Note: the PDK is modified. The flow below ran on IHP SG13G2 with a modified .lib file, in which the cells' delays, pin capacitances and power were randomly rescaled. The results are therefore not those of the original IHP SG13G2. The other PDK files (.lef, .gds, wire RC) are unchanged.

<file path="config.mk">
export PLATFORM = ihp-sg13g2
export DESIGN_NAME = toggle_window_counter
export DESIGN_NICKNAME = d
export VERILOG_FILES = /design/src/rtl/toggle_window_counter.sv
export SDC_FILE = /design/constraint.sdc
export NUM_CORES = 1
export LEC_CHECK = 0
export ABC_AREA = 1
export BUFFER_PORTS_ARGS = -buffer_cell sg13g2_buf_2
export CAP_MARGIN = 20
export CORE_MARGIN = 25
export CORE_UTILIZATION = 30
export DETAILED_ROUTE_END_ITERATION = 7
export GPL_ROUTABILITY_DRIVEN = 0
export LIB_FILES = /design/modified/sg13g2_stdcell_typ_1p20V_25C.lib
export PLACE_DENSITY = 0.5
export SLEW_MARGIN = 30
export SYNTH_ARGS = -nofsm -noshare
export SYNTH_HDL_FRONTEND = slang
export SYNTH_SLANG_ARGS = --single-unit
</file>
<file path="constraint.sdc">
create_clock -name clk -period 3.2 [get_ports clk]
set_clock_uncertainty 0.05 [all_clocks]
set_input_delay 0.64 -clock clk [delete_from_list [all_inputs] [get_ports clk]]
set_output_delay 0.64 -clock clk [all_outputs]
set_load 0.1 [all_outputs]
</file>
<file path="src/rtl/toggle_window_counter.sv">
// toggle_window_counter: edge pulses and windowed toggle count of a T flip-flop Q.
// Ports: clk, reset (sync, high); q_in, en, win_len in; rise_pulse, fall_pulse out;
//   count_out/count_valid/count_ready result handshake; overflow, dropped status flags.
module toggle_window_counter #(
    parameter int CNT_W = 8,
    parameter int WIN_W = 8
) (
    input  logic             clk,
    input  logic             reset,
    input  logic             q_in,
    input  logic             en,
    input  logic [WIN_W-1:0] win_len,
    output logic             rise_pulse,
    output logic             fall_pulse,
    output logic [CNT_W-1:0] count_out,
    output logic             count_valid,
    input  logic             count_ready,
    output logic             overflow,
    output logic             dropped
);

    typedef enum logic [1:0] {
        IDLE,
        COUNT,
        HOLD
    } state_t;

    localparam logic [CNT_W-1:0] ACC_MAX = '1;

    state_t state_q, state_d;

    logic             q_dly_q;
    logic             rise_q, fall_q;
    logic [CNT_W-1:0] cnt_q, cnt_d;
    logic             valid_q, valid_d;
    logic             ovf_q, ovf_d;
    logic             drop_q, drop_d;
    logic [WIN_W-1:0] win_q, win_d;
    logic [CNT_W-1:0] acc_q, acc_d;
    logic             sat_q, sat_d;

    logic             tgl;
    logic             start_ok;
    logic             acc_full;
    logic [CNT_W-1:0] acc_inc;
    logic             sat_inc;
    logic             last;
    logic             hshake;

    assign tgl      = q_in ^ q_dly_q;
    assign start_ok = en && (win_len != '0);
    assign acc_full = (acc_q == ACC_MAX);
    // Accumulator value including this cycle's toggle, clamped at full scale.
    assign acc_inc  = (tgl && !acc_full) ? acc_q + CNT_W'(1) : acc_q;
    assign sat_inc  = sat_q | (tgl & acc_full);
    assign last     = (win_q == WIN_W'(1));
    assign hshake   = valid_q & count_ready;

    // State register
    always_ff @(posedge clk) begin
        if (reset) begin
            state_q <= IDLE;
        end else begin
            state_q <= state_d;
        end
    end

    // Next-state logic
    always_comb begin
        state_d = state_q;
        unique case (state_q)
            IDLE: begin
                if (start_ok) begin
                    state_d = COUNT;
                end
            end
            COUNT: begin
                // Losing enable abandons the window even on its final cycle.
                if (!en) begin
                    state_d = IDLE;
                end else if (last) begin
                    state_d = HOLD;
                end
            end
            HOLD: begin
                if (hshake) begin
                    state_d = start_ok ? COUNT : IDLE;
                end
            end
            default: state_d = IDLE;
        endcase
    end

    // Datapath / output next-state logic
    always_comb begin
        win_d   = win_q;
        acc_d   = acc_q;
        sat_d   = sat_q;
        cnt_d   = cnt_q;
        valid_d = valid_q;
        ovf_d   = ovf_q;
        drop_d  = drop_q;
        unique case (state_q)
            IDLE: begin
                if (start_ok) begin
                    win_d = win_len;
                    acc_d = '0;
                    sat_d = 1'b0;
                end
            end
            COUNT: begin
                if (en) begin
                    if (last) begin
                        cnt_d   = acc_inc;
                        ovf_d   = sat_inc;
                        valid_d = 1'b1;
                    end else begin
                        win_d = win_q - WIN_W'(1);
                        acc_d = acc_inc;
                        sat_d = sat_inc;
                    end
                end
            end
            HOLD: begin
                // Nobody is counting while the result waits; flag the loss.
                if (tgl) begin
                    drop_d = 1'b1;
                end
                if (hshake) begin
                    valid_d = 1'b0;
                    if (start_ok) begin
                        win_d = win_len;
                        acc_d = '0;
                        sat_d = 1'b0;
                    end
                end
            end
            default: ;
        endcase
    end

    // Datapath / output registers
    always_ff @(posedge clk) begin
        if (reset) begin
            q_dly_q <= 1'b0;
            rise_q  <= 1'b0;
            fall_q  <= 1'b0;
            cnt_q   <= '0;
            valid_q <= 1'b0;
            ovf_q   <= 1'b0;
            drop_q  <= 1'b0;
            win_q   <= '0;
            acc_q   <= '0;
            sat_q   <= 1'b0;
        end else begin
            q_dly_q <= q_in;
            rise_q  <= q_in & ~q_dly_q;
            fall_q  <= ~q_in & q_dly_q;
            cnt_q   <= cnt_d;
            valid_q <= valid_d;
            ovf_q   <= ovf_d;
            drop_q  <= drop_d;
            win_q   <= win_d;
            acc_q   <= acc_d;
            sat_q   <= sat_d;
        end
    end

    assign rise_pulse  = rise_q;
    assign fall_pulse  = fall_q;
    assign count_out   = cnt_q;
    assign count_valid = valid_q;
    assign overflow    = ovf_q;
    assign dropped     = drop_q;

endmodule

</file>
<file path="ihp-sg13g2_excerpts/config.mk">
# Some lines of ihp-sg13g2/config.mk
# A value set with ?= is a default, which the design's own settings replace.
export DONT_USE_CELLS += \
sg13g2_lgcp_1 \
sg13g2_sighold \
sg13g2_slgcp_1 \
sg13g2_dfrbp_2
export CORE_MARGIN ?= 17.5
export PLACE_DENSITY ?= 0.65
export MIN_ROUTING_LAYER    ?= Metal2
export MAX_ROUTING_LAYER    ?= Metal5
</file>
<file path="ihp-sg13g2_excerpts/tech.lef">
# Some lines of ihp-sg13g2/lef/sg13g2_tech.lef
LAYER Metal1
  TYPE ROUTING ;
  DIRECTION HORIZONTAL ;
  PITCH 0.42 ;
  WIDTH 0.16 ;
END Metal1
LAYER Metal2
  TYPE ROUTING ;
  DIRECTION VERTICAL ;
  PITCH 0.48 ;
  WIDTH 0.20 ;
END Metal2
LAYER Metal3
  TYPE ROUTING ;
  DIRECTION HORIZONTAL ;
  PITCH 0.42 ;
  WIDTH 0.20 ;
END Metal3
LAYER Metal4
  TYPE ROUTING ;
  DIRECTION VERTICAL ;
  PITCH 0.48 ;
  WIDTH 0.20 ;
END Metal4
LAYER Metal5
  TYPE ROUTING ;
  DIRECTION HORIZONTAL ;
  PITCH 0.42 ;
  WIDTH 0.20 ;
END Metal5
# Some lines of ihp-sg13g2/lef/sg13g2_stdcell.lef
SITE CoreSite
  CLASS CORE ;
  SIZE 0.48 BY 3.78 ;
END CoreSite
</file>
<file path="ihp-sg13g2_excerpts/setRC.tcl">
# Some lines of ihp-sg13g2/setRC.tcl
# Resistance in kohm and capacitance in pF, per um of wire. Final timing uses extracted values instead.
set_layer_rc -layer Metal2 -resistance 2.53519E-03 -capacitance 1.69121E-04
set_layer_rc -layer Metal3 -resistance 1.54329E-03 -capacitance 1.82832E-04
set_layer_rc -layer Metal4 -resistance 6.31424E-04 -capacitance 1.66454E-04
set_layer_rc -layer Metal5 -resistance 6.84051E-04 -capacitance 8.57431E-05
set_wire_rc -signal -resistance 2.07259E-03 -capacitance 1.73072E-04
set_wire_rc -clock -resistance 2.48603E-03 -capacitance 1.44812E-04
</file>
<file path="ihp-sg13g2_excerpts/modified/cells.lib">
/* modified .lib: these are not the original PDK's values */
/* Excerpt of the modified library that the flow read. It holds, for a selection of cell families,
   the type with the most total area after synthesis of the first run. Some cells of the worst setup
   path after synthesis of the first run are included. Some of that path's arcs have their delay
   table, with only the index points near the path's slews and loads. Of an arc's conditions, only
   those that set its delay on the path are kept. Further tables are examples, with their first few
   index points only. Other cells, attributes and tables are omitted. */
/* /design/modified/sg13g2_stdcell_typ_1p20V_25C.lib (modified) */
library (sg13g2_stdcell_typ_1p20V_25C) {
  delay_model : table_lookup;
  capacitive_load_unit (1,pf);
  leakage_power_unit : "1pW";
  time_unit : "1ns";
  voltage_unit : "1V";
  nom_voltage : 1.2;
  power_lut_template (POWER_7x7ds1) {
    variable_1 : input_transition_time;
    variable_2 : total_output_net_capacitance;
  }
  lu_table_template (TIMING_DELAY_7x7ds1) {
    variable_1 : input_net_transition;
    variable_2 : total_output_net_capacitance;
  }
  power_lut_template (passive_POWER_7x1ds1) {
    variable_1 : input_transition_time;
  }
  cell (sg13g2_a21oi_1) {
    area : 9.072;
    cell_leakage_power : 193.466;
    pin (Y) {
      direction : "output";
      function : "!((A1*A2)+B1)";
      timing () {
        related_pin : "A1";
        timing_sense : negative_unate;
        timing_type : combinational;
        cell_rise (TIMING_DELAY_7x7ds1) {
          index_1 ("0.0186, 0.0966");
          index_2 ("0.001, 0.0234");
          values ( \
            "0.0516012, 0.196573", \
            "0.0799126, 0.232278" \
          );
        }
      }
      internal_power () {
        related_pin : "B1";
        rise_power (POWER_7x7ds1) {
          index_1 ("0.0186, 0.0966, 0.174");
          index_2 ("0.001, 0.0234, 0.039");
          values ( \
            "0.00229297, 0.00275047, 0.00270826", \
            "0.00223219, 0.00249601, 0.00254512", \
            "0.00238965, 0.00241774, 0.00247858" \
          );
        }
      }
    }
    pin (A1) {
      direction : "input";
      capacitance : 0.00250155;
    }
    pin (A2) {
      direction : "input";
      capacitance : 0.00253108;
    }
    pin (B1) {
      direction : "input";
      capacitance : 0.00238898;
    }
  }
  cell (sg13g2_and3_1) {
    area : 12.7008;
    cell_leakage_power : 151.062;
    pin (X) {
      direction : "output";
      function : "(A*B*C)";
      timing () {
        related_pin : "A";
        timing_sense : positive_unate;
        timing_type : combinational;
        cell_rise (TIMING_DELAY_7x7ds1) {
          index_1 ("0.0186, 0.0966, 0.174");
          index_2 ("0.001, 0.0234, 0.039");
          values ( \
            "0.116871, 0.21516, 0.272312", \
            "0.15821, 0.257163, 0.31469", \
            "0.188304, 0.289253, 0.346807" \
          );
        }
      }
    }
    pin (A) {
      direction : "input";
      capacitance : 0.00238358;
    }
    pin (B) {
      direction : "input";
      capacitance : 0.00236355;
    }
    pin (C) {
      direction : "input";
      capacitance : 0.00237113;
    }
  }
  cell (sg13g2_buf_8) {
    area : 23.5872;
    cell_leakage_power : 782.74;
    pin (X) {
      direction : "output";
      function : "A";
      timing () {
        related_pin : "A";
        timing_sense : positive_unate;
        timing_type : combinational;
        cell_rise (TIMING_DELAY_7x7ds1) {
          index_1 ("0.0186, 0.0966, 0.174");
          index_2 ("0.001, 0.1872");
          values ( \
            "0.0497247, 0.114553", \
            "0.0833739, 0.149249", \
            "0.105266, 0.172888" \
          );
        }
      }
    }
    pin (A) {
      direction : "input";
      capacitance : 0.00668131;
    }
  }
  cell (sg13g2_dfrbpq_1) {
    area : 48.9888;
    cell_leakage_power : 678.986;
    pin (Q) {
      direction : "output";
      function : "IQ";
      timing () {
        related_pin : "CLK";
        timing_sense : non_unate;
        timing_type : rising_edge;
        cell_rise (TIMING_DELAY_7x7ds1) {
          index_1 ("0.0186, 0.0966");
          index_2 ("0.001, 0.0234, 0.039");
          values ( \
            "0.200079, 0.283592, 0.339036", \
            "0.24817, 0.332419, 0.388012" \
          );
        }
      }
    }
    pin (CLK) {
      direction : "input";
      capacitance : 0.00240962;
      internal_power () {
        rise_power (passive_POWER_7x1ds1) {
          index_1 ("0.0186, 0.0966, 0.174");
          values ( \
            "0.00850604, 0.00820859, 0.00822891" \
          );
        }
      }
    }
    pin (D) {
      direction : "input";
      capacitance : 0.00123507;
    }
    pin (RESET_B) {
      direction : "input";
      capacitance : 0.00442539;
    }
    ff (IQ,IQN) {
      clear : "RESET_B'";
      clocked_on : "CLK";
      next_state : "D";
    }
  }
  cell (sg13g2_inv_1) {
    area : 5.4432;
    cell_leakage_power : 85.6844;
    pin (Y) {
      direction : "output";
      function : "!(A)";
      timing () {
        related_pin : "A";
        timing_sense : negative_unate;
        timing_type : combinational;
        cell_rise (TIMING_DELAY_7x7ds1) {
          index_1 ("0.0186, 0.0966");
          index_2 ("0.001, 0.0234, 0.039");
          values ( \
            "0.0289962, 0.119705, 0.180673", \
            "0.0561651, 0.179604, 0.243002" \
          );
        }
      }
    }
    pin (A) {
      direction : "input";
      capacitance : 0.00212191;
    }
  }
  cell (sg13g2_nand2_1) {
    area : 7.2576;
    cell_leakage_power : 133.243;
    pin (Y) {
      direction : "output";
      function : "!(A*B)";
    }
    pin (A) {
      direction : "input";
      capacitance : 0.00190471;
    }
    pin (B) {
      direction : "input";
      capacitance : 0.00196556;
    }
  }
  cell (sg13g2_nand2_2) {
    area : 10.8864;
    pin (Y) {
      direction : "output";
      function : "!(A*B)";
      timing () {
        related_pin : "A";
        timing_sense : negative_unate;
        timing_type : combinational;
        cell_fall (TIMING_DELAY_7x7ds1) {
          index_1 ("0.0966, 0.174, 0.3294");
          index_2 ("0.001, 0.0468");
          values ( \
            "0.0593703, 0.20726", \
            "0.0737605, 0.251128", \
            "0.0931293, 0.320149" \
          );
        }
      }
    }
    pin (A) {
      direction : "input";
      capacitance : 0.00369047;
    }
    pin (B) {
      direction : "input";
      capacitance : 0.00377067;
    }
  }
  cell (sg13g2_nand2b_2) {
    area : 14.5152;
    pin (Y) {
      direction : "output";
      function : "!(!A_N*B)";
      timing () {
        related_pin : "B";
        timing_sense : negative_unate;
        timing_type : combinational;
        cell_rise (TIMING_DELAY_7x7ds1) {
          index_1 ("0.0186, 0.0966");
          index_2 ("0.001, 0.0468");
          values ( \
            "0.0246971, 0.105542", \
            "0.0471729, 0.157663" \
          );
        }
      }
    }
    pin (A_N) {
      direction : "input";
      capacitance : 0.00145179;
    }
    pin (B) {
      direction : "input";
      capacitance : 0.00370634;
    }
  }
  cell (sg13g2_nand3_1) {
    area : 9.072;
    pin (Y) {
      direction : "output";
      function : "!(A*B*C)";
      timing () {
        related_pin : "A";
        timing_sense : negative_unate;
        timing_type : combinational;
        cell_fall (TIMING_DELAY_7x7ds1) {
          index_1 ("0.0186, 0.0966");
          index_2 ("0.001, 0.0234, 0.039");
          values ( \
            "0.0535941, 0.219896, 0.333433", \
            "0.0846931, 0.264839, 0.379022" \
          );
        }
      }
    }
    pin (A) {
      direction : "input";
      capacitance : 0.00190065;
    }
    pin (B) {
      direction : "input";
      capacitance : 0.00198626;
    }
    pin (C) {
      direction : "input";
      capacitance : 0.00196625;
    }
  }
  cell (sg13g2_nand4_1) {
    area : 10.8864;
    pin (Y) {
      direction : "output";
      function : "!(A*B*C*D)";
      timing () {
        related_pin : "C";
        timing_sense : negative_unate;
        timing_type : combinational;
        cell_fall (TIMING_DELAY_7x7ds1) {
          index_1 ("0.0186, 0.0966, 0.174");
          index_2 ("0.001, 0.0234");
          values ( \
            "0.0966114, 0.313679", \
            "0.127905, 0.350264", \
            "0.149771, 0.382067" \
          );
        }
      }
    }
    pin (A) {
      direction : "input";
      capacitance : 0.00189488;
    }
    pin (B) {
      direction : "input";
      capacitance : 0.00198682;
    }
    pin (C) {
      direction : "input";
      capacitance : 0.00199919;
    }
    pin (D) {
      direction : "input";
      capacitance : 0.00197956;
    }
  }
  cell (sg13g2_nor2_1) {
    area : 7.2576;
    cell_leakage_power : 82.9235;
    pin (Y) {
      direction : "output";
      function : "!(A+B)";
    }
    pin (A) {
      direction : "input";
      capacitance : 0.00234132;
    }
    pin (B) {
      direction : "input";
      capacitance : 0.00224768;
    }
  }
  cell (sg13g2_nor2_2) {
    area : 10.8864;
    pin (Y) {
      direction : "output";
      function : "!(A+B)";
      timing () {
        related_pin : "B";
        timing_sense : negative_unate;
        timing_type : combinational;
        cell_rise (TIMING_DELAY_7x7ds1) {
          index_1 ("0.174, 0.3294");
          index_2 ("0.001, 0.0234, 0.039");
          values ( \
            "0.0708464, 0.184239, 0.242164", \
            "0.0875433, 0.233697, 0.304023" \
          );
        }
      }
    }
    pin (A) {
      direction : "input";
      capacitance : 0.00446856;
    }
    pin (B) {
      direction : "input";
      capacitance : 0.00431533;
    }
  }
  cell (sg13g2_o21ai_1) {
    area : 9.072;
    cell_leakage_power : 143.103;
    pin (Y) {
      direction : "output";
      function : "!((A1+A2)*B1)";
      timing () {
        related_pin : "A1";
        timing_sense : negative_unate;
        timing_type : combinational;
        cell_rise (TIMING_DELAY_7x7ds1) {
          index_1 ("0.0186, 0.0966, 0.174");
          index_2 ("0.001, 0.0234, 0.039");
          values ( \
            "0.0634994, 0.212446, 0.314435", \
            "0.0905809, 0.24323, 0.345488", \
            "0.10819, 0.269577, 0.372209" \
          );
        }
      }
      internal_power () {
        related_pin : "B1";
        rise_power (POWER_7x7ds1) {
          index_1 ("0.0186, 0.0966");
          index_2 ("0.001, 0.0234, 0.039");
          values ( \
            "0.00172614, 0.00224959, 0.00224182", \
            "0.00156982, 0.00200902, 0.00204874" \
          );
        }
      }
    }
    pin (A1) {
      direction : "input";
      capacitance : 0.00236009;
    }
    pin (A2) {
      direction : "input";
      capacitance : 0.00233842;
    }
    pin (B1) {
      direction : "input";
      capacitance : 0.00224674;
    }
  }
  cell (sg13g2_tiehi) {
    area : 7.2576;
    cell_leakage_power : 55.7435;
    pin (L_HI) {
      direction : "output";
      function : "1";
    }
  }
  cell (sg13g2_xnor2_1) {
    area : 14.5152;
    cell_leakage_power : 340.842;
    pin (Y) {
      direction : "output";
      function : "!(A^B)";
    }
    pin (A) {
      direction : "input";
      capacitance : 0.00421634;
    }
    pin (B) {
      direction : "input";
      capacitance : 0.00381623;
    }
  }
  cell (sg13g2_xor2_1) {
    area : 14.5152;
    pin (X) {
      direction : "output";
      function : "(A^B)";
      timing () {
        related_pin : "B";
        timing_sense : positive_unate;
        timing_type : combinational;
        when : "!A";
        cell_rise (TIMING_DELAY_7x7ds1) {
          index_1 ("0.0186, 0.0966");
          index_2 ("0.001, 0.0234");
          values ( \
            "0.0883334, 0.239949", \
            "0.125288, 0.279466" \
          );
        }
      }
    }
    pin (A) {
      direction : "input";
      capacitance : 0.00430895;
    }
    pin (B) {
      direction : "input";
      capacitance : 0.00385171;
    }
  }
}
</file>
(results with the modified .lib)
# The excerpt's cells in the synthesized netlist of the first run

Instances and area:

| library cell                  | count | total area (µm²) |
|---|---|---|
| dfrbpq_1                      | 33    | 1616.6 |
| a21oi_1                       | 30    | 272.2 |
| o21ai_1                       | 25    | 226.8 |
| nor2_1                        | 29    | 210.5 |
| nand2_1                       | 25    | 181.4 |
| inv_1                         | 25    | 136.1 |
| nand3_1                       | 7     | 63.5 |
| buf_8                         | 2     | 47.2 |
| xnor2_1                       | 3     | 43.5 |
| nor2_2                        | 3     | 32.7 |
| nand2_2                       | 2     | 21.8 |
| nand2b_2                      | 1     | 14.5 |
| xor2_1                        | 1     | 14.5 |
| and3_1                        | 1     | 12.7 |
| nand4_1                       | 1     | 10.9 |
| tiehi                         | 1     | 7.3 |
| types not in the excerpt (11) | 29    | 270.3 |
| all cells                     | 218   | 3182.4 |

# Cell delays on the worst setup path before layout of the first run

No wires, ideal clock.

Kind: input to register
Arrival at the input port: 0.6400 ns

Arcs:

| library cell | arc     | edge in and out | input transition (ns) | load capacitance (pF) | arc delay (ns) |
|---|---|---|---|---|---|
| xor2_1       | B to X  | rise to rise    | 0.0000                | 0.0138                | 0.1657 |
| nand4_1      | C to Y  | rise to fall    | 0.1678                | 0.0139                | 0.2812 |
| nor2_2       | B to Y  | fall to rise    | 0.2350                | 0.0105                | 0.1308 |
| nand2_2      | A to Y  | rise to fall    | 0.1098                | 0.0075                | 0.0834 |
| nand2b_2     | B to Y  | fall to rise    | 0.0614                | 0.0039                | 0.0431 |
| nand3_1      | A to Y  | rise to fall    | 0.0329                | 0.0025                | 0.0708 |
| a21oi_1      | A1 to Y | fall to rise    | 0.0644                | 0.0012                | 0.0697 |

Data arrival time: 1.4846 ns
Required time: 2.9886 ns
Setup slack: 1.5039 ns

(results with the modified .lib)
==> results of run 1 <==
## registers in the layout, indices dropped and copies added, names as in the netlist
signal and count:
sat_q 1, count_out 8, count_valid 1, q_dly_q 1
dropped 1, rise_pulse 1, state_q 2, fall_pulse 1
acc_q 8, overflow 1, win_q 8
## worst register-to-register path, stage by stage (launching register included)
cell and delay [ns]:
dfrbpq_1 0.23, inv_1 0.08, nor2_2 0.16, inv_2 0.13
nor2_1 0.14, nand2_1 0.14, o21ai_1 0.06, nand2_2 0.10
buf_1 0.11, inv_1 0.16, a21oi_1 0.10, and2_1 0.10
## path summary, 6_finish.rpt
path         startpoint       end  depth (start not counted)
min             dropped   dropped                          2
max reg2reg  state_q[0]  win_q[5]                         11
min reg2reg     dropped   dropped                          2
max                q_in  acc_q[5]                          8
## stage by stage
stage / hold WS [ns] / power (mW) / utilization, % / instances / area (sq um)
3_5_place_dp: 0.286 / 0.529 / 36.1 / 279 / 3630
5_1_grt: 0.319 / 0.755 / 37.8 / 295 / 3800
3_3_place_gp: 0.286 / 0.529 / 36.1 / 279 / 3630
6_report: 0.301 / 0.711 / 37.8 / 295 / 3800
2_1_floorplan: 0.270 / 0.510 / - / 250 / 3410
4_1_cts: 0.301 / 0.723 / 37.8 / 295 / 3800
## routing by layer
layer	routed length [microns]	vias to the layer above	GRT usage, %
Metal1	-	852	-
Metal5	0	-	0
Metal2	2830	622	8.24
Metal4	50	0	0
Metal3	2600	5	5.75
## layout make-up
| type | count | area, sq um |
|---|---|---|
| Sequential cell | 33 | 1620 |
| Tie cell | 33 | 240 |
| Clock inverter | 7 | 38.1 |
| Clock buffer | 9 | 131 |
| Fill cell | 704 | 6250 |
| Inverter | 27 | 151 |
| Timing Repair Buffer | 36 | 307 |
| Multi-Input combinational cell | 150 | 1320 |
## cells in the final DEF (no fill, tap or decap), types with 6 or more instances in the layout
master     n
buf_4      9
nand3_1    7
nor2_1    29
nand2b_1   7
buf_1     11
nand2_1   25
inv_1     32
o21ai_1   25
buf_2     25
tiehi     33
a21oi_1   30
dfrbpq_1  33
nor3_1     6
## report_power, final
part	total (mW)	switching, mW	internal, mW
combinational	0.0723	0.0488	0.0235
sequential	0.452	0.00630	0.446
clock	0.187	0.0902	0.0962
total	0.711	0.145	0.566
## logic make-up (layout without fill, tap and decap cells)
family,after synthesis,in the layout,synth area share (%)
simple gates,89,89,23.1
buf+inv,34,79,7.64
other cells,1,33,0.228
xor+xnor,4,4,1.82
compound gates,57,57,16.4
flops,33,33,50.8
==> metrics.md, run 1 <==
| Metric | Value |
|---|---|
| Setup TNS | 0 ns |
| Worst skew pair latency | roughly 0.18 ns |
| Syn Inst Count | 218 |
| Overall Global Routing Usage | between 3 and 4% |
| Initial antenna violation count | 0 |
| Num rows | 26 |
| Number of max-cap violations | 0 |
| Residual DRC count | 0 |
| Post-CTS resize count | 0 |
| Cts bufs inserted | 9 |
| Grt ovf | 0 |
| CP max FO | 6 |
| CP max-delay cell | nand4_1 |
| Wirelength per Cell | about 19 microns |
| Vias in the first global route | 1536 |
| Worst hold path class | reg2reg |
| I/O pin count | 26 |
| Root buf cell | buf_4 |
| Top post-synthesis cells by area | dfrbpq_1 (51%), a21oi_1 (8.6%), o21ai_1 (7.1%) |
| Yosys warns | 1 |
| Detailed Route Iter0 Violations | 99 |
| Post-Syn Area | 3180 sq um |
| Fmax | ~540 MHz |
| CP Launch Type | input port |
| DP HPWL | around 4400 microns |
| PortBufs | 25 |
| Initial Utilization | 31.7% |
| DRT Wirelength | 5490 microns |
| Register area share after synthesis | 50.8% |
| Critical Path RT | 3.17 ns |
| Ant. Diodes | 0 |
| Nets | 303 |
| Crit path max-delay family | simple AND/OR/NAND/NOR gates |
| Tap cell count | 0 |
| Leakage | 389 nW |
| Final ANT Viol Nets | 0 |
| Final setup vio count | 0 |
| Synth unique cells | 27 |
| Number of clock sinks | 33 |
| Commonest cells post-synth | dfrbpq_1 (33), a21oi_1 (30), nor2_1 (29) |
| Top-area cell type share of the netlist area | 50.8% |
| DRT Pass-1 Iters | 4 |
| Avg Cell Area, Syn | 14.6 sq um |
| Final Hold Fails | 0 |
| Die W | 153 microns |
| Run status | finished clean |
| CP endpoint kind | register |
| WP buf/inv | 1 |
| Post-CTS Setup Bufs | 0 |
| Flip-flop and latch count after synthesis | 33 |
| Die Footprint | 23400 sq um |
| Vias per cell | 5.01 |
| Worst Max-Slew Pin Slew | 0.304 ns |
| Clk buf depth | 2 |
| Crit path cell chain | buf_2 -> xor2_1 -> nand4_1 -> nor2_2 -> nand2_2 -> nand2b_2 -> nand3_1 -> a21oi_1 |
| Worst vdd ir | 1.42 mV |
| Total number of vias | 1479 |
| Post-synth top flop | dfrbpq_1 |
| Slew headroom | 87.9% |
| First-pass GRT wire length | 8860 microns |
| Tcrit/Tclk final | 57.5% |
| CP peak stage delay | 0.36 ns |
| Kind of critical path | in2reg |
| Most frequent cell after synthesis | dfrbpq_1 |
| Largest net degree at the start of global routing | 9 |
| Clock tree from TritonCTS | done |
| CTS HTree Levels | 3 |
| Fraction of layout cells with a size suffix above 1 | 14.2% |
| WP data arrival | 1.80 ns |
| Fin. max-slew vios | 0 |
| Die Height | between 150 and 200 microns |
| Hold-fix buffers, CTS | 0 |
| Clock transition at path regs | 0.03 ns |
| Total core area | approximately 10000 sq um |
| Pwr dens | 187 nW/um^2 |
| Max-fanout violation count | 0 |
| Post-synth top area cell | dfrbpq_1 |
| P&R area growth vs syn | 19.3% |
| Tmin final | approximately 1.8 ns |
| Setup ws final | 1.36 ns |
| RSZ-0062 raised after global routing | false |
| DP Worst Slack | 1.17 ns |
| R2R setup slack | 1.49 ns |
Power figures use the tool's default switching activity.
==> run 2, diff against run 1 <==
==> constraint.sdc (replaced) <==
create_clock -name clk -period 1.75 [get_ports clk]
set_clock_uncertainty 0.05 [all_clocks]
set_input_delay 0.35 -clock clk [delete_from_list [all_inputs] [get_ports clk]]
set_output_delay 0.35 -clock clk [all_outputs]
set_load 0.1 [all_outputs]
(results with the modified .lib)
==> run 2 against run 1 <==
Effect of this change:
- clock power increased by 84%
- first-iteration DRC count decreased by 32%
- worst setup slack got worse by 1.1 ns
- clock-buffer cell count unchanged
- critical path type is now reg2reg
==> metrics.md, run 2 (synthesized netlist as in run 1, its figures left out) <==
| Metric | Value |
|---|---|
| Run status | finished clean (unchanged) |
| Tap cell count | 0 (unchanged) |
| Total power draw | 1.31 mW (was 0.711 mW) |
| Slew headroom | 90.6% (was 87.9%) |
| First-pass GRT wire length | 9120 microns (was 8860 microns) |
| Worst skew pair latency | 0.19 ns (was 0.18 ns) |
| Total number of vias | 1487 (was 1479) |
| Num rows | 26 (unchanged) |
| Kind of critical path | reg2reg (was in2reg) |
| P&R area growth vs syn | 20.4% (was 19.3%) |
| Die Footprint | 23400 sq um (unchanged) |
| Vias per cell | 4.99 (was 5.01) |
| Ant. Diodes | 0 (unchanged) |
| CP endpoint kind | register (unchanged) |
| Nets | 306 (was 303) |
| Tmin final | about 1.5 ns |
| CP max-delay cell | dfrbpq_1 (was nand4_1) |
| Final Hold Fails | 0 (unchanged) |
| Number of clock sinks | 33 (unchanged) |
| RSZ-0062 raised after global routing | false (unchanged) |
| Fin cells | 298 (was 295) |
| Most frequent cells in the layout | dfrbpq_1 (33), tiehi (33), inv_1 (31) (was dfrbpq_1 (33), tiehi (33), inv_1 (32)) |
| CP Launch Type | register (was input port) |
| Worst Max-Slew Pin Slew | 0.236 ns (was 0.304 ns) |
| Root buf cell | buf_4 (unchanged) |
| Final setup vio count | 0 (unchanged) |
| Crit path max-delay family | simple AND/OR/NAND/NOR gates (unchanged) |
| Leakage | 390 nW (was 389 nW) |
| CP max FO | 8 (was 6) |
| Clock transition at path regs | 0.04 ns (was 0.03 ns) |
| Final core utilization | 38.1% (was 37.8%) |
| Crit path cell chain | inv_1 -> nand2b_1 -> nor3_1 -> nand2_1 -> nand2_2 -> o21ai_1 -> nand2_2 -> buf_2 -> buf_1 -> a21oi_1 -> nor3_1 (was buf_2 -> xor2_1 -> nand4_1 -> nor2_2 -> nand2_2 -> nand2b_2 -> nand3_1 -> a21oi_1) |
| Clock tree from TritonCTS | done (unchanged) |
| Overall Global Routing Usage | 3.50% (was 3.43%) |
| Final ANT Viol Nets | 0 (unchanged) |
| Worst vdd ir | 2.94 mV (was 1.42 mV) |
| R2R setup slack | 0.23 ns (was 1.49 ns) |
| WP buf/inv | 3 (was 1) |
| Vias in the first global route | 1588 (was 1536) |
| Critical Path RT | 1.72 ns (was 3.17 ns) |
| Placed cell area | 3640 sq um (was 3630 sq um) |
| Number of max-cap violations | 0 (unchanged) |
| Detailed Route Iter0 Violations | 67 (was 99) |
| WP data arrival | 1.48 ns (was 1.80 ns) |
| Initial Utilization | 31.7% (unchanged) |
| Die W | 153 microns (unchanged) |
| DP HPWL | 4390 microns (was 4380 microns) |
| Initial antenna violation count | 0 (unchanged) |
| Total core area | 10000 sq um (unchanged) |
| Pwr dens | 341 nW/um^2 (was 187 nW/um^2) |
| Filler cell count in the final layout | 689 (was 704) |
| Fin. max-slew vios | 0 (unchanged) |
| I/O pin count | 26 (unchanged) |
| Grt ovf | 0 (unchanged) |
| Placed instance count | 280 (was 279) |
| DRT Pass-1 Iters | 4 (unchanged) |
| Final instance area | 3830 sq um (was 3800 sq um) |
| Residual DRC count | 0 (unchanged) |
| Max-fanout violation count | 0 (unchanged) |
| Clk buf depth | 2 (unchanged) |
| Tcrit/Tclk final | 86.6% |
| Cts bufs inserted | 9 (unchanged) |
| Hold-fix buffers, CTS | 0 (unchanged) |
| CTS HTree Levels | 3 (unchanged) |
| Largest net degree at the start of global routing | 9 (unchanged) |
| Die Height | 153 microns (unchanged) |
| Fmax | around 660 MHz |
| PortBufs | 25 (unchanged) |
| Fraction of layout cells with a size suffix above 1 | 15.4% (was 14.2%) |
| CP peak stage delay | 0.22 ns (was 0.36 ns) |
| Wirelength per Cell | 18.6 microns (about the same) |
| Worst hold path class | in2reg (was reg2reg) |
| DRT Wirelength | 5540 microns (was 5490 microns) |
| Setup TNS | 0 ns (unchanged) |
run 2: cell count changes in the layout (fill, tap and decap cells not counted):
cell / delta
nand2_2: +1
nor2_1: -1
inv_2: +1
buf_2: +1
nand2_1: -1
nor2_2: +1
buf_1: +2
inv_1: -1
run 2: what timing repair did:
action                                  4_1_cts  5_1_grt
setup buffers                                 0        2
endpoints found under the setup margin        0       17
gates resized for setup                       0        3
run 2: where the power goes:
group / internal [mW] / switching [mW]
Sequential: 0.815 / 0.0112
Combinational: 0.0446 / 0.0914
Clock: 0.176 / 0.168
run 2: final timing paths:
check / startpoint / to / depth (start not counted)
min: reset / dropped / 2
max: win_q[4] / acc_q[7] / 11
max reg2reg: win_q[4] / acc_q[7] / 11
min reg2reg: q_dly_q / rise_pulse / 1
run 2: routing by layer:
metal | vias to the layer above | global-route usage [%] | wire, microns
Metal2 | 620 | 8.18 | 2810
Metal5 | - | 0 | 0
Metal3 | 8 | 6.03 | 2690
Metal1 | 859 | - | -
Metal4 | 0 | 0 | 47
run 2: worst reg2reg max path, stage by stage, from the launching register on:
cell      delay [ns]
dfrbpq_1        0.22
inv_1           0.05
nand2b_1        0.11
nor3_1          0.11
nand2_1         0.15
nand2_2         0.08
o21ai_1         0.06
nand2_2         0.09
buf_2           0.12
buf_1           0.13
a21oi_1         0.09
nor3_1          0.09
run 2: metrics by stage:
stage,hold slack [ns],setup WS (ns)
floorplan,0.270,0.296
global placement,0.285,0.0255
detailed placement,0.289,0.100
CTS,0.271,0.0906
global route,0.271,0.0277
finish,0.283,0.235
run 2: final cells by class:
| cell class | count | area [sq um] | area share [%] |
|---|---|---|---|
| Clock buffer | 9 | 131 | 3.41 |
| Clock inverter | 7 | 38.1 | 0.995 |
| Inverter | 27 | 152 | 3.98 |
| Multi-Input combinational cell | 150 | 1320 | 34.5 |
| Sequential cell | 33 | 1620 | 42.2 |
| Tie cell | 33 | 240 | 6.25 |
| Timing Repair Buffer | 39 | 330 | 8.62 |
==> run 3, diff against run 2 <==
--- a/config.mk
+++ b/config.mk
@@ -9,11 +9,11 @@
 export BUFFER_PORTS_ARGS = -buffer_cell sg13g2_buf_2
 export CAP_MARGIN = 20
 export CORE_MARGIN = 25
-export CORE_UTILIZATION = 30
+export CORE_UTILIZATION = 57
 export DETAILED_ROUTE_END_ITERATION = 7
 export GPL_ROUTABILITY_DRIVEN = 0
 export LIB_FILES = /design/modified/sg13g2_stdcell_typ_1p20V_25C.lib
-export PLACE_DENSITY = 0.5
+export PLACE_DENSITY = 0.84
 export SLEW_MARGIN = 30
 export SYNTH_ARGS = -nofsm -noshare
 export SYNTH_HDL_FRONTEND = slang
(results with the modified .lib)
==> run 3 against run 2 <==
Effect of this change:
- routed wire length rose by 0.31%
- hold slack improved by 0.015 ns
- clock-buffer cell count did not move
- final area fell by 0.66%
- clock power fell by 2%
- flip-flop and latch count did not move
- combinational power barely moved
- critical endpoint is now win_q[5]
- largest power group unchanged
- highest routed layer is now Metal5
- register-to-register slack got worse by 0.02 ns
- non-clock buffer count fell by 3
==> metrics.md, run 3 (synthesized netlist as in run 1, its figures left out) <==
| Metric | Value |
|---|---|
| Post-CTS resize count | 0 (unchanged) |
| Multi-input logic area | 1320 sq um (about the same) |
| Pwr dens | 341 nW/um^2 (about the same) |
| DRT Pass-1 Iters | 4 (unchanged) |
| Tap cell count | 0 (unchanged) |
| Post-CTS Setup Bufs | 0 (unchanged) |
| Leakage | 117 nW (was 390 nW) |
| Metal4 Usage GRT | 0% (unchanged) |
| CP endpoint kind | register (unchanged) |
| Worst skew pair latency | 0.18 ns (was 0.19 ns) |
| Nets | 303 (was 306) |
| PortBufs | 25 (unchanged) |
| CTS HTree Levels | 3 (unchanged) |
| Critical Path RT | 1.74 ns (was 1.72 ns) |
| Clock tree from TritonCTS | done (unchanged) |
| Worst hold path class | reg2reg (was in2reg) |
| Die W | 125 microns (was 153 microns) |
| Final setup vio count | 0 (unchanged) |
| Worst vdd ir | 3.20 mV (was 2.94 mV) |
| Largest net degree at the start of global routing | 9 (unchanged) |
| Overall Global Routing Usage | 5.22% (was 3.50%) |
| CP peak stage delay | 0.23 ns (was 0.22 ns) |
| P&R area growth vs syn | 19.6% (was 20.4%) |
| CP max FO | 8 (unchanged) |
| GRT Metal3 Usage | 8.23% (was 6.03%) |
| Initial Utilization | 59.9% (was 31.7%) |
| DP HPWL | 4410 microns (was 4390 microns) |
| DRT Wirelength | 5560 microns (was 5540 microns) |
| Beginning of the worst hold path | q_dly_q (was reset) |
| Grt ovf | 0 (unchanged) |
| Die Footprint | 15600 sq um (was 23400 sq um) |
| CP Launch Type | register (unchanged) |
| I/O pin count | 26 (unchanged) |
| Run status | finished clean (unchanged) |
| Final ANT Viol Nets | 0 (unchanged) |
| Clk buf depth | 2 (unchanged) |
| CP max-delay cell | dfrbpq_1 (unchanged) |
| Crit path cell chain | inv_1 -> nor2_2 -> inv_2 -> nor2_2 -> nand2_1 -> o21ai_1 -> nand2_2 -> buf_1 -> o21ai_1 -> and2_1 (was inv_1 -> nand2b_1 -> nor3_1 -> nand2_1 -> nand2_2 -> o21ai_1 -> nand2_2 -> buf_2 -> buf_1 -> a21oi_1 -> nor3_1) |
| Total number of vias | 1571 (was 1487) |
| WP data arrival | 1.52 ns (was 1.48 ns) |
| Ant. Diodes | 0 (unchanged) |
| Tcrit/Tclk final | 87.9% (was 86.6%) |
| Kind of critical path | reg2reg (unchanged) |
| Clock transition at path regs | 0.04 ns (about the same) |
| Setup TNS | 0 ns (unchanged) |
| Cts bufs inserted | 9 (unchanged) |
| Wirelength per Cell | 18.8 microns (was 18.6 microns) |
| Vias per cell | 5.33 (was 4.99) |
| Worst reg2reg startpoint | state_q[0] (was win_q[4]) |
| Filler cell count in the final layout | 278 (was 689) |
| Root buf cell | buf_4 (unchanged) |
| Total core area | 5310 sq um (was 10000 sq um) |
| Initial antenna violation count | 0 (unchanged) |
| Die Height | 125 microns (was 153 microns) |
| Slew headroom | 91.4% (was 90.6%) |
| Most frequent cells in the layout | dfrbpq_1 (33), tiehi (33), inv_1 (31) (unchanged) |
| Final Hold Fails | 0 (unchanged) |
| RSZ-0062 raised after global routing | false (unchanged) |
| Hold-fix buffers, CTS | 0 (unchanged) |
| Worst Max-Slew Pin Slew | 0.216 ns (was 0.236 ns) |
| Crit path from | state_q[0] (was win_q[4]) |
| Fraction of layout cells with a size suffix above 1 | 15.3% (was 15.4%) |
| Vias in the first global route | 1566 (was 1588) |
| Num rows | 19 (was 26) |
| Metal2 Usage GRT | 13.2% (was 8.18%) |
| Grt peak-use layer | Metal2 (unchanged) |
| Hold WS | 0.298 ns (was 0.283 ns) |
| Residual DRC count | 0 (unchanged) |
| Tmin final | 1.54 ns (was 1.52 ns) |
| FF+latch area | 1620 sq um (unchanged) |
| Fmax | 650 MHz (was 660 MHz) |
| Fin. max-slew vios | 0 (unchanged) |
| Max-fanout violation count | 0 (unchanged) |
| Number of max-cap violations | 0 (unchanged) |
| Number of clock sinks | 33 (unchanged) |
| Detailed Route Iter0 Violations | 116 (was 67) |
| First-pass GRT wire length | 9100 microns (was 9120 microns) |
## run 3: routing by layer
layer,routed length [microns],up-vias
Metal1,-,853
Metal2,3000,673
Metal3,2370,41
Metal4,180,4
Metal5,11,-
## run 3: final timing paths
| check | endpoint | slack (ns) | cells past startpoint |
|---|---|---|---|
| worst min-delay path | rise_pulse | 0.30 | 1 |
| worst max register to register | win_q[5] | 0.21 | 10 |
| worst min register to register | rise_pulse | 0.30 | 1 |
| worst max-delay path | win_q[5] | 0.21 | 10 |
## run 3: area by class of cell
cell class / instances / area share [%]
sequential: 33 / 42.5
timing repair buffer: 36 / 8.11
multi-input combinational: 150 / 34.7
clock inverter: 7 / 1.00
clock buffer: 9 / 3.43
tie: 33 / 6.29
inverter: 27 / 4.01
## run 3: through the flow
stage                     worst slack [ns]  utilization [%]  cell area, sq um  total power [mW]  instances
after floorplan                      0.296                -              3410             0.932        250
after global placement               0.265             68.4              3630             0.961        279
after detailed placement             0.179             68.4              3630             0.965        279
after CTS                            0.154             71.6              3800              1.31        295
after global routing                0.0446             71.7              3800              1.36        295
final                                0.211             71.7              3800              1.30        295
## run 3: critical path, delay by kind of cell (launching register included)
family / cells / cell delay (ns)
simple gates: 5 / 0.61
buf+inv: 3 / 0.34
flops: 1 / 0.23
compound gates: 2 / 0.15
## run 3: where the power goes
part	switching (mW)	internal (mW)	total, mW
logic	0.0923	0.0428	0.135
clock network	0.160	0.176	0.336
registers	0.0122	0.815	0.828
total	0.265	1.03	1.30
